$ cat src/rtl/alu_result_fifo.sv
// ---------------------------------------------------------------------------
// alu_result_fifo
//
// Show-ahead FIFO that buffers ALU results together with their flags and
// opcode. Results whose opcode is illegal (3'b110 / 3'b111) are handshaken
// but dropped, and a saturating error counter records each drop. A sticky
// flag remembers that a stored result carried out since it was last cleared.
//
// Ports
//   clk           : single clock, rising edge
//   rst           : synchronous active-high reset
//   in_valid      : producer presents a result
//   in_ready      : block accepts the presented result this cycle
//   in_result     : 4-bit ALU result
//   in_carry      : ALU carry out
//   in_zero       : ALU zero flag
//   in_op         : opcode that produced the result
//   out_valid     : head entry available
//   out_ready     : consumer takes the head entry
//   out_data      : head entry {op[2:0], carry, zero, result[3:0]}, 0 if empty
//   count         : number of stored entries
//   clear_sticky  : clears sticky_carry (a same-edge carry push wins)
//   sticky_carry  : a stored entry with carry=1 was accepted since last clear
//   err_cnt       : dropped illegal-op results, saturating at 15
// ---------------------------------------------------------------------------
module alu_result_fifo #(
  parameter int DEPTH = 4
) (
  input  logic                     clk,
  input  logic                     rst,
  input  logic                     in_valid,
  output logic                     in_ready,
  input  logic [3:0]               in_result,
  input  logic                     in_carry,
  input  logic                     in_zero,
  input  logic [2:0]               in_op,
  output logic                     out_valid,
  input  logic                     out_ready,
  output logic [8:0]               out_data,
  output logic [$clog2(DEPTH):0]   count,
  input  logic                     clear_sticky,
  output logic                     sticky_carry,
  output logic [3:0]               err_cnt
);

  localparam int            AW      = $clog2(DEPTH);
  localparam logic [AW:0]   DEPTH_C = (AW + 1)'(DEPTH);
  localparam logic [2:0]    OP_MAX  = 3'b101;

  logic [8:0]    mem_q [DEPTH];
  logic [AW-1:0] wptr_q, wptr_d;
  logic [AW-1:0] rptr_q, rptr_d;
  logic [AW:0]   count_q, count_d;
  logic          sticky_q, sticky_d;
  logic [3:0]    err_q, err_d;

  logic accept;
  logic legal;
  logic push;
  logic illegal;
  logic pop;

  // Readiness ignores out_ready on purpose: a full block never takes a new
  // entry even if the head leaves on the same edge. Both handshake outputs
  // are forced low during reset.
  always_comb begin
    in_ready  = !rst && (count_q != DEPTH_C);
    out_valid = !rst && (count_q != '0);
    out_data  = out_valid ? mem_q[rptr_q] : 9'h000;

    accept  = in_valid && in_ready;
    legal   = (in_op <= OP_MAX);
    push    = accept && legal;
    illegal = accept && !legal;
    pop     = out_valid && out_ready;
  end

  // Next-state logic. Pointers are AW bits wide, so the power-of-two depth
  // makes the increment wrap modulo DEPTH for free.
  always_comb begin
    wptr_d   = wptr_q;
    rptr_d   = rptr_q;
    count_d  = count_q;
    sticky_d = sticky_q;
    err_d    = err_q;

    if (push) begin
      wptr_d = wptr_q + AW'(1);
    end
    if (pop) begin
      rptr_d = rptr_q + AW'(1);
    end

    unique case ({push, pop})
      2'b10:   count_d = count_q + (AW + 1)'(1);
      2'b01:   count_d = count_q - (AW + 1)'(1);
      default: count_d = count_q;
    endcase

    // The set is evaluated last so a carry push beats a same-edge clear.
    if (clear_sticky) begin
      sticky_d = 1'b0;
    end
    if (push && in_carry) begin
      sticky_d = 1'b1;
    end

    if (illegal && (err_q != 4'hF)) begin
      err_d = err_q + 4'd1;
    end
  end

  always_ff @(posedge clk) begin
    if (rst) begin
      wptr_q   <= '0;
      rptr_q   <= '0;
      count_q  <= '0;
      sticky_q <= 1'b0;
      err_q    <= 4'h0;
    end else begin
      wptr_q   <= wptr_d;
      rptr_q   <= rptr_d;
      count_q  <= count_d;
      sticky_q <= sticky_d;
      err_q    <= err_d;
    end
  end

  // Storage is not reset: an entry is only visible once count covers it.
  always_ff @(posedge clk) begin
    if (push) begin
      mem_q[wptr_q] <= {in_op, in_carry, in_zero, in_result};
    end
  end

  assign count        = count_q;
  assign sticky_carry = sticky_q;
  assign err_cnt      = err_q;

endmodule
$ cat config.mk
export PLATFORM = ihp-sg13g2
export DESIGN_NAME = alu_result_fifo
export DESIGN_NICKNAME = d
export VERILOG_FILES = /design/src/rtl/alu_result_fifo.sv
export SDC_FILE = /design/constraint.sdc
export NUM_CORES = 1
export LEC_CHECK = 0
export ABC_AREA = 1
export BUFFER_PORTS_ARGS = -buffer_cell sg13g2_buf_2
export CORE_ASPECT_RATIO = 0.9
export CORE_MARGIN = 22
export CORE_UTILIZATION = 25
export CTS_CLUSTER_DIAMETER = 40
export DETAILED_ROUTE_END_ITERATION = 12
export SLEW_MARGIN = 20
export SYNTH_ARGS = -nofsm -noshare
export SYNTH_HDL_FRONTEND = slang
export SYNTH_SLANG_ARGS = --single-unit
export TNS_END_PERCENT = 50
$ cat constraint.sdc
create_clock -name clk -period 1.08 [get_ports clk]
set_input_delay 0.054 -clock clk [delete_from_list [all_inputs] [get_ports clk]]
set_output_delay 0.054 -clock clk [all_outputs]
set_load 0.02 [all_outputs]
Word level (Yosys, flattened, before mapping):

Memory sizes are Yosys's and may differ from the RTL's. A register that Yosys moved wholly into a read port is not among the register bits.
Index checks and enable logic that the tools add are counted.
Widths: inputs -> output; s select.

* bits in registers: 12
* RAM bits: 36
* input port bits: 14
* logic and storage cells: 37
* memories: 1

Memories
* mem_q: words 4, width 9, read ports 1, clocked after memory_dff 1, write ports 1, line 50 `logic [8:0] mem_q [DEPTH];`

* add/sub/neg operators: 5
* $lt $le $gt $ge: 1
* equality and inequality tests: 4
* multiplexer cells: 8
* reduce and logical (&&, ||, !) cells: 13

Operator list (count)
* $mux 9: 1
* $logic_and 1x1->1: 8
* $pmux 3 s2: 1
* $add 2x1->2 const B: 2
* $add 4x1->4 const B: 1
* $mux 1: 4
* $mux 2: 2
* $ne 4x4->1 const B: 1
* $reduce_bool 2->1: 2
* $add 3x1->3 const B: 1
* $le 3x3->1 const B: 1
* $ne 3x3->1 const B: 1
* $reduce_bool 3->1: 1
* $sub 3x1->3 const B: 1
* $eq 2x1->1 const B: 1
* $eq 2x2->1 const B: 1
* $logic_not 1->1: 2

Depth between registers and ports, before layout:

Gate-level depths: netlist of run 1.

* depth after elaboration: 6
* gate-level depth with buffers: 9
* depth with buffers taken out: 9

Least setup slack after synthesis of run 1:

OpenSTA, ideal clock, no wires.

* path kind: flip-flop to flip-flop
* start point: register count_q[0] (netlist: count[0])
* end point: memory mem_q[1][0]
* arrival time: 0.965 ns
* required time: 0.954 ns
* slack: -0.011 ns
* stages on the path, launching flop included: 9
* buffers on the path: 2
* cells stage by stage: dfrbpq_1 nor2_2 nand2_2 nand3_1 nor2_2 nand3_1 buf_4 buf_16 o21ai_1

* word-level cells in the longest chain between the ends: 6

Ends and longest elaborated chain
* start, declared: line 53 `logic [AW:0] count_q, count_d;`
* start signal, assigned: line 123 `count_q <= count_d;`
* $ne 3x3->1: line 67 `in_ready = !rst && (count_q != DEPTH_C);`
* $logic_and 1x1->1: line 67
* $logic_and 1x1->1: line 71 `accept = in_valid && in_ready;`
* $logic_and 1x1->1: line 73 `push = accept && legal;`
* $mux 1: line 131 `if (push) begin`
* $mux 1 (implied by the code): line 132 `mem_q[wptr_q] <= {in_op, in_carry, in_zero, in_result};`
* end, declared: line 50

No other way between the ends.

Final worst setup path of run 1:

* start point: register count_q[0] (netlist: count[0])
* end point: memory mem_q[2][7]

Same word-level chain as after synthesis.

==> qor.csv, run 1 <==
stage,metric,value,unit
route,final wirelength,8820,microns
synth,Synth Instances,284,
worst_setup_path,Worst Path Arrival,1220,ps
power,PD cells,811,nW/um^2
die,row cnt,33,
die,num tapcells,0,
finish,FF+latch area,2450,sq um
synth,Yosys cell types,22,
power,combinational share of power,12.6,%
clock_tree,CTS Hold Bufs,0,
clock_tree,Worst-path clk slew,30,ps
synth,register area share after synthesis,55.1,%
timing,fin crit share,109,%
power,sequential share of power,63.3,%
place,"Cell Area, Placed",5140,sq um
power,Switching Share,18.8,%
timing,pins over their fanout limit,0,
finish,"commonest non-fill, non-tap cell in the layout",tiehi,
finish,ant diodes,0,
timing,final worst slack,-95.7,ps
finish,Layout area overhead,28.3,%
finish,fraction of layout cells with a size suffix above 1,19.9,%
synth,Synth Warn #,1,
grt,pin count of the biggest net entering global routing,9,
die,Core ar.,17500,sq um
finish,fill count,1193,
route,initial DRC count,69,
die,IO Pins,33,
timing,Max Transition Viols Final,0,
place,placed cell count,383,
synth,Post-Syn Area,4450,sq um
timing,min cycle time layout,1180,ps
power,VDD IR max,9.22,mV
finish,Layout Utilization,32.6,%
place,hpwl dp,6710,microns
route,drt wl/cell,21.1,microns
grt,initial antenna violation count,0,
synth,synthesized area per cell,15.7,sq um
outcome,outcome,finished with violations,
grt,GRT Total Usage,3.78,%
route,DRT Pass-1 Iters,4,
worst_setup_path,reg-to-reg critical path startpoint,count[0],
clock_tree,Max Buffers Root-to-Sink,2,
clock_tree,clk root buf,buf_8,
die,chip width,185,microns
worst_setup_path,CP startpoint,count[0],
worst_hold_path,hold crit path type,in2reg,
worst_setup_path,crit-path max FO,7,
worst_setup_path,CP Class,reg2reg,
clock_tree,TritonCTS clock tree,built,
power,P_leak,753,nW
finish,post-route insts no fill,418,
grt,vias in the first global route,2198,
route,Vias,2110,
die,Initial Util,25.4,%
timing,Setup Skew,2.89,ps
grt,first-pass GRT wire length,13400,microns
worst_setup_path,crit end category,register,
route,DR DRC count,0,
die,Die ar.,31500,sq um
outcome,failing checks,negative setup slack,
clock_tree,clock latency on the worst-skew pair,180,ps
timing,Final Hold Viols,0,
grt,Overflow after GRT,0,
route,Routed Antenna Nets,0,
power,Internal,3.75,mW
finish,multi-input logic area,1650,sq um
clock_tree,CTS H-Tree Depth,3,
place,Place WS,-41.7,ps
timing,max frequency,0.851,GHz
worst_hold_path,Hold Crit Start,in_carry,
place,PortBufs,32,
finish,final instance area,5700,sq um
finish,Layout Nets,427,
power,clock share of power,24.1,%
clock_tree,Num CTS Buffers,9,
place,Placer Congestion,0.507,
timing,Worst slew margin,92.5,%
timing,RSZ-0062 raised after global routing,yes,
timing,Worst-Margin Slew,187,ps
timing,setup violators final,48,
worst_setup_path,CP Launch Type,register,
route,post-DR vias/cell,5.05,
finish,"commonest cells after routing, fill and taps aside","tiehi (50), dfrbpq_1 (47), o21ai_1 (46), nand2_1 (44), buf_2 (39)",
power,NetSw,0.868,mW
worst_setup_path,worst path required time,1130,ps
synth,#FFs+latches synth,50,
clock_tree,clock tree sinks,50,
flow_run,Max-Cap Viols,0,
die,Die Span Y,171,microns
## stage by stage
stage                     hold WS [ps]  TNS (ps)  power [mW]
after CTS                         69.5     -34.3        4.60
final                             76.6     -2310        4.62
after global placement             257         0        3.43
after global routing              94.3     -5880        4.80
after detailed placement           259      -202        3.46
after floorplan                    113         0        3.28
## power by group through the flow
stage               clock [mW]  sequential [mW]  combinational, mW
floorplan                    0             2.93              0.356
global placement             0             2.94              0.493
CTS                       1.14             2.92              0.535
detailed placement           0             2.95              0.508
finish                    1.11             2.93              0.581
global route              1.21             2.95              0.651
## registers in the layout, indices dropped and copies added, names as in the netlist, named ones only
| name | count |
|---|---|
| mem_q | 36 |
| err_cnt | 4 |
| count | 3 |
| rptr_q | 2 |
| wptr_q | 2 |
| sticky_carry | 1 |
## final cells by class
class / count / share of cell area [%]
repair buffers: 83 / 14.0
inverters: 32 / 3.25
tie cells: 50 / 6.36
clock inverters: 6 / 0.573
clock buffers: 10 / 3.85
flip-flops and latches: 50 / 43.0
multi-input cells: 187 / 28.9
## Yosys cell counts
cell	n	area [sq um]
nand4_1	1	10.9
nor3_1	5	45.4
inv_1	31	169
nor2_2	2	21.8
buf_4	4	58.1
buf_1	5	36.3
nand3_1	19	172
buf_2	1	9.07
buf_16	1	45.4
nand2_1	53	385
tiehi	1	7.26
nor2b_1	5	45.4
nand2b_1	18	163
buf_8	3	70.8
xnor2_1	1	14.5
o21ai_1	46	417
nand2_2	1	10.9
a21oi_1	23	209
nor2_1	12	87.1
dfrbpq_1	50	2450
a22oi_1	1	10.8
inv_2	1	7.26
## worst max-delay path, stage by stage (launching register included)
cell	delay, ps
dfrbpq_2	190
nor2_2	60
nand2_2	50
nand3_1	120
nor2_2	150
buf_1	100
nand3_1	80
buf_4	110
buf_4	90
o21ai_1	80
## what timing repair did
action | 4_1_cts | 5_1_grt
pin swaps | 4 | 7
setup buffers | 6 | 13
resized for setup | 12 | 25
endpoints found under the setup margin | 23 | 53
endpoints found under the hold margin | 0 | 0
## layer usage
metal	vias up	track usage (%)	part of all wire, %	routed length [microns]
Metal5	-	0	0	0
Metal4	0	0	1.2	106
Metal3	18	6.59	46	4070
Metal2	914	8.75	53	4650
Metal1	1178	-	-	-
## cells by family (layout without fill, tap and decap cells)
family | after synthesis | after routing | share of synthesized area [%]
flops | 50 | 50 | 55.1
compound gates | 70 | 70 | 14.3
simple gates | 116 | 116 | 21.2
other cells | 1 | 50 | 0.163
buf+inv | 46 | 131 | 8.90
xor+xnor | 1 | 1 | 0.327
## path summary, 6_finish.rpt
check                 endpoint  slack (ps)  cells past startpoint
setup reg to reg   mem_q[2][7]        -100                      9
hold reg to reg    mem_q[1][1]         280                      2
setup / recovery   mem_q[2][7]        -100                      9
hold / removal    sticky_carry          80                      3
Note: power is estimated with default switching activity, not from simulation.
==> run 2: changes to the inputs <==
--- a/config.mk
+++ b/config.mk
@@ -9,9 +9,10 @@
 export BUFFER_PORTS_ARGS = -buffer_cell sg13g2_buf_2
 export CORE_ASPECT_RATIO = 0.9
 export CORE_MARGIN = 22
-export CORE_UTILIZATION = 25
+export CORE_UTILIZATION = 50
 export CTS_CLUSTER_DIAMETER = 40
 export DETAILED_ROUTE_END_ITERATION = 12
+export PLACE_DENSITY = 0.75
 export SLEW_MARGIN = 20
 export SYNTH_ARGS = -nofsm -noshare
 export SYNTH_HDL_FRONTEND = slang
==> qor.csv, run 2 (synthesis gave the netlist of run 1 again) <==
stage,metric,value,unit,change
outcome,outcome,finished clean,,
route,drt wl/cell,19.8,microns,-6.0%
power,clock share of power,17.2,%,-6.9 points
worst_setup_path,crit end category,register,,
power,NetSw,0.800,mW,-7.9%
timing,Setup Skew,5.09,ps,+2.19 ps
place,Placer Congestion,0.479,,-5.6%
worst_hold_path,hold crit path type,in2reg,,
finish,fraction of layout cells with a size suffix above 1,21.2,%,+1.3 points
timing,fin crit share,99.6,%,-9.3 points
die,Core ar.,8600,sq um,-51%
timing,Worst-Margin Slew,172,ps,-15.2 ps
grt,GRT Total Usage,5.87,%,+2.1 points
worst_setup_path,worst path required time,1180,ps,+50 ps
worst_setup_path,crit-path max FO,8,,+1
die,Die ar.,19100,sq um,-39%
finish,"commonest cells after routing, fill and taps aside","nand2_1 (50), tiehi (50), o21ai_1 (46), dfrbpq_1 (46), buf_2 (38)",,
die,num tapcells,0,,unchanged
timing,min cycle time layout,1080,ps,-100 ps
timing,pins over their fanout limit,0,,unchanged
flow_run,Max-Cap Viols,0,,unchanged
finish,Layout Utilization,66.2,%,+34 points
grt,Overflow after GRT,0,,unchanged
grt,vias in the first global route,2054,,-6.6%
finish,Layout Nets,416,,-2.6%
worst_setup_path,Worst Path Arrival,1180,ps,-40 ps
route,DRT Pass-1 Iters,4,,unchanged
route,final wirelength,8050,microns,-8.7%
power,combinational share of power,14.0,%,+1.4 points
power,PD cells,746,nW/um^2,-8.0%
worst_setup_path,CP Launch Type,register,,
grt,GRT Metal4 Usage,0.0981,%,+0.098 points
power,Switching Share,18.9,%,+0.070 points
grt,GRT Max-Usage Layer,Metal2,,
timing,setup violators final,0,,-100%
route,Routed Antenna Nets,0,,unchanged
route,post-DR vias/cell,5.14,,+1.9%
clock_tree,clock latency on the worst-skew pair,240,ps,+60 ps
finish,largest reg by FF count,mem_q,,
clock_tree,TritonCTS clock tree,built,,
power,P_leak,214,nW,-72%
clock_tree,clk root buf,buf_4,,
clock_tree,clock tree sinks,50,,unchanged
route,DR DRC count,0,,unchanged
finish,max reg flops,36,,unchanged
grt,GR Util Metal3,8.69,%,+2.1 points
clock_tree,Max Buffers Root-to-Sink,2,,unchanged
clock_tree,CTS H-Tree Depth,3,,unchanged
die,Die Span Y,133,microns,-22%
die,Initial Util,51.7,%,+26 points
timing,RSZ-0062 raised after global routing,yes,,
finish,ant diodes,0,,unchanged
worst_setup_path,CP Class,reg2reg,,
grt,initial antenna violation count,0,,unchanged
timing,Worst slew margin,93.1,%,+0.60 points
timing,max frequency,0.930,GHz,+9.3%
die,chip width,143,microns,-22%
place,PortBufs,32,,unchanged
finish,post-route insts no fill,406,,-2.9%
timing,Max Transition Viols Final,0,,unchanged
route,initial DRC count,120,,+74%
die,IO Pins,33,,unchanged
power,VDD IR max,6.68,mV,-28%
finish,Layout area overhead,28.0,%,
clock_tree,Worst-path clk slew,50,ps,+20 ps
power,sequential share of power,68.8,%,+5.5 points
power,Internal,3.44,mW,-8.3%
clock_tree,Num CTS Buffers,9,,unchanged
grt,first-pass GRT wire length,12400,microns,-7.7%
clock_tree,CTS Hold Bufs,0,,unchanged
power,total power draw,4.24,mW,-8.2%
place,placed cell count,383,,unchanged
grt,pin count of the biggest net entering global routing,9,,unchanged
grt,Metal2 global-route usage,15.5,%,+6.7 points
place,hpwl dp,6040,microns,-10%
die,row cnt,23,,-30%
timing,Final Hold Viols,0,,unchanged
route,Vias,2088,,-1.0%
==> run 2: path summary, 6_finish.rpt <==
| check | from | end | slack (ps) | cells past startpoint |
|---|---|---|---|---|
| hold / removal | in_carry | sticky_carry | 20 | 3 |
| setup / recovery | count[1] | mem_q[0][0] | 5 | 8 |
| setup reg to reg | count[1] | mem_q[0][0] | 5 | 8 |
| hold reg to reg | mem_q[1][6] | mem_q[1][6] | 290 | 2 |
==> run 2: repair_timing <==
| action | CTS | global route |
|---|---|---|
| setup buffers | 6 | 2 |
| gates resized for setup | 13 | 32 |
| setup endpoints to repair | 26 | 52 |
| pin swaps | 4 | 11 |
| gates cloned | 0 | 0 |
==> run 2: area by class of cell <==
| class | count | area [sq um] |
|---|---|---|
| multi-input combinational | 187 | 1650 |
| timing repair buffer | 72 | 871 |
| clock buffer | 9 | 131 |
| clock inverter | 6 | 32.7 |
| fill | 425 | 2910 |
| sequential | 50 | 2460 |
| inverter | 32 | 181 |
| tie | 50 | 363 |
==> run 2: per-layer routing <==
metal / share of wire (%) / routed length [microns]
Metal3: 40 / 3190
Metal4: 2.6 / 207
Metal2: 58 / 4650
Metal5: 0 / 0
==> run 2: power groups by stage <==
| stage | sequential [mW] | clock, mW | combinational [mW] |
|---|---|---|---|
| after floorplan | 2.93 | 0 | 0.356 |
| after global placement | 2.94 | 0 | 0.497 |
| after detailed placement | 2.95 | 0 | 0.515 |
| after CTS | 2.91 | 0.752 | 0.552 |
| after global routing | 2.93 | 0.808 | 0.657 |
| final | 2.92 | 0.731 | 0.593 |
==> run 2: worst max-delay path, stage by stage, from the launching register on <==
cell and delay [ps]:
dfrbpq_2 200, nor2_2 50, nand2_2 30, nand3_1 100
nor2_2 130, nand3_1 130, buf_8 120, buf_16 80
o21ai_1 100
==> run 2: metrics by stage <==
| stage | TNS (ps) | instance area (sq um) | hold slack, ps | worst slack, ps |
|---|---|---|---|---|
| CTS | 0 | 5470 | 9.70 | 2.78 |
| floorplan | 0 | 4800 | 113 | 1.80 |
| global placement | 0 | 5180 | 256 | 15.8 |
| detailed placement | -163 | 5180 | 260 | -33.6 |
| finish | 0 | 5690 | 16.9 | 4.78 |
| global route | -2010 | 5690 | 6.67 | -86.5 |
==> run 3: changes to the inputs <==
--- a/config.mk
+++ b/config.mk
@@ -7,7 +7,6 @@
 export LEC_CHECK = 0
 export ABC_AREA = 1
 export BUFFER_PORTS_ARGS = -buffer_cell sg13g2_buf_2
-export CORE_ASPECT_RATIO = 0.9
 export CORE_MARGIN = 22
 export CORE_UTILIZATION = 50
 export CTS_CLUSTER_DIAMETER = 40
==> qor.csv, run 3 (synthesis gave the netlist of run 1 again) <==
stage,metric,value,unit,change
power,PD cells,748,nW/um^2,+0.38%
finish,"commonest cells after routing, fill and taps aside","tiehi (50), nand2_1 (47), dfrbpq_1 (47), o21ai_1 (46), inv_1 (36)",,
timing,fin crit share,104,%,+4.3 points
worst_hold_path,worst hold path depth,3,,unchanged
place,hpwl dp,6050,microns,+0.16%
grt,GRT Total Usage,6.10,%,+0.23 points
finish,fraction of layout cells with a size suffix above 1,22.6,%,+1.4 points
place,PortBufs,32,,unchanged
route,final wirelength,8240,microns,+2.4%
clock_tree,Worst-path clk slew,50,ps,about the same
route,routed length on Metal3,3360,microns,+5.2%
timing,pins over their fanout limit,0,,unchanged
clock_tree,Max Buffers Root-to-Sink,2,,unchanged
worst_hold_path,hold crit path type,in2reg,,
timing,RSZ-0062 raised after global routing,yes,,
die,row cnt,24,,+4.3%
place,placed cell count,378,,-1.3%
grt,pin count of the biggest net entering global routing,9,,unchanged
route,Metal4 wire length,183,microns,-12%
timing,min cycle time layout,1120,ps,+46.6 ps
worst_setup_path,r2r setup slk,-40,ps,-50 ps
route,Metal2 WL,4700,microns,+1.1%
die,num tapcells,0,,unchanged
route,initial DRC count,139,,+16%
worst_setup_path,Worst Path Arrival,1220,ps,+40 ps
grt,Overflow after GRT,0,,unchanged
die,Core ar.,8530,sq um,-0.72%
outcome,outcome,finished with violations,,
route,Vias,2122,,+1.6%
die,Initial Util,52.1,%,+0.37 points
place,"Cell Area, Placed",5090,sq um,-1.8%
timing,Final Hold Viols,0,,unchanged
finish,ant diodes,0,,unchanged
worst_setup_path,reg-to-reg critical path startpoint,count[0],,
outcome,failing checks,negative setup slack,,
timing,Setup Skew,6.41,ps,+1.32 ps
worst_setup_path,CP Class,reg2reg,,
finish,Layout Nets,416,,unchanged
route,DR DRC count,0,,unchanged
flow_run,Max-Cap Viols,0,,unchanged
finish,post-route insts no fill,407,,+0.25%
clock_tree,clock tree sinks,50,,unchanged
grt,vias in the first global route,2192,,+6.7%
finish,Layout Utilization,67.4,%,+1.2 points
timing,Worst slew margin,93.0,%,-0.18 points
route,post-DR vias/cell,5.21,,+1.4%
clock_tree,CTS H-Tree Depth,3,,unchanged
clock_tree,clk root buf,buf_4,,
route,DRT Pass-1 Iters,4,,unchanged
clock_tree,Num CTS Buffers,9,,unchanged
die,Die ar.,19100,sq um,about the same
timing,Worst-Margin Slew,176,ps,+4.62 ps
finish,fill count,424,,-0.24%
timing,max frequency,0.891,GHz,-4.2%
die,IO Pins,33,,unchanged
die,Die Span Y,138,microns,+3.6%
route,drt wl/cell,20.3,microns,+2.2%
finish,max reg flops,36,,unchanged
worst_hold_path,Hold Crit Start,in_carry,,
worst_setup_path,CP Launch Type,register,,
worst_setup_path,crit end category,register,,
timing,final worst slack,-41.8,ps,-46.6 ps
grt,first-pass GRT wire length,13100,microns,+5.5%
worst_hold_path,Hold EP,sticky_carry,,
place,Placer Congestion,0.482,,+0.58%
timing,Max Transition Viols Final,0,,unchanged
finish,final instance area,5750,sq um,+1.1%
finish,largest reg by FF count,mem_q,,
grt,initial antenna violation count,0,,unchanged
worst_setup_path,worst path required time,1180,ps,about the same
die,chip width,138,microns,-3.6%
worst_setup_path,crit-path max FO,8,,unchanged
clock_tree,TritonCTS clock tree,built,,
power,VDD IR max,9.37,mV,+40%
timing,setup violators final,8,,+8
clock_tree,clock latency on the worst-skew pair,240,ps,about the same
worst_setup_path,path depth of the worst reg2reg path,8,,unchanged
power,P_leak,207,nW,-3.7%
route,Routed Antenna Nets,0,,unchanged
worst_setup_path,r2r endpoint,mem_q[3][7],,
finish,Layout area overhead,29.4,%,
finish,"commonest non-fill, non-tap cell in the layout",tiehi,,
==> run 3: changes by cell type in the layout (fill, tap and decap cells not counted), moves of 3 or more <==
cell and delta:
buf_8 +6, a21oi_1 -4, buf_2 -5, nand2_1 -3
nand2_2 +3, a21oi_2 +4
==> run 3: power breakdown <==
| part | internal [mW] | total (mW) | switching [mW] |
|---|---|---|---|
| combinational | 0.319 | 0.635 | 0.316 |
| sequential | 2.83 | 2.91 | 0.0832 |
| clock | 0.334 | 0.759 | 0.425 |
| total | 3.48 | 4.31 | 0.824 |
==> run 3: timing repair <==
| action | 4_1_cts | 5_1_grt |
|---|---|---|
| hold buffers | 1 | 0 |
| gates resized for setup | 23 | 40 |
| endpoints found under the setup margin | 30 | 55 |
| gates cloned | 0 | 0 |
| hold endpoints to repair | 3 | 0 |
| pin swaps | 3 | 10 |
| setup buffers | 7 | 6 |
==> run 3: layout make-up <==
cell class | count | area (sq um) | area share (%)
inverter | 32 | 178 | 3.09
tie | 50 | 363 | 6.31
timing repair buffer | 72 | 907 | 15.8
sequential | 50 | 2450 | 42.7
multi-input combinational | 187 | 1680 | 29.2
clock inverter | 6 | 32.7 | 0.568
clock buffer | 10 | 138 | 2.40
==> run 3: worst max-delay path by stage <==
stage             start     endpoint  slack [ps]  cells after the start
2_1_floorplan  count[1]  mem_q[1][0]           2                      8
3_3_place_gp   count[0]  mem_q[1][2]         -20                      7
3_5_place_dp   count[0]  mem_q[1][2]         -40                      7
4_1_cts        count[1]  mem_q[1][2]         -10                      7
5_1_grt        count[0]     count[1]        -140                      9
6_report       count[0]  mem_q[3][7]         -40                      8
==> run 3: through the flow <==
step / power [mW] / worst slack, ps / hold slack [ps] / TNS [ps]
floorplan: 3.28 / 1.80 / 113 / 0
global placement: 3.42 / -20.3 / 210 / -69.1
detailed placement: 3.44 / -44.5 / 214 / -339
CTS: 4.25 / -11.5 / 2.77 / -15.7
global route: 4.48 / -137 / 29.5 / -3380
finish: 4.31 / -41.8 / 17.7 / -131
==> run 3: worst max-delay path: stages, from the launching register on <==
cell and delay [ps]:
dfrbpq_2 200, nor2_2 40, nand2_2 30, nand3_1 120
nor2_2 140, buf_1 100, nand3_1 110, buf_4 130
o21ai_1 110
==> run 3: per-layer routing <==
layer | track usage [%] | part of all wire, %
Metal3 | 8.97 | 41
Metal4 | 0.0973 | 2.2
Metal5 | 0 | 0
Metal2 | 16.3 | 57
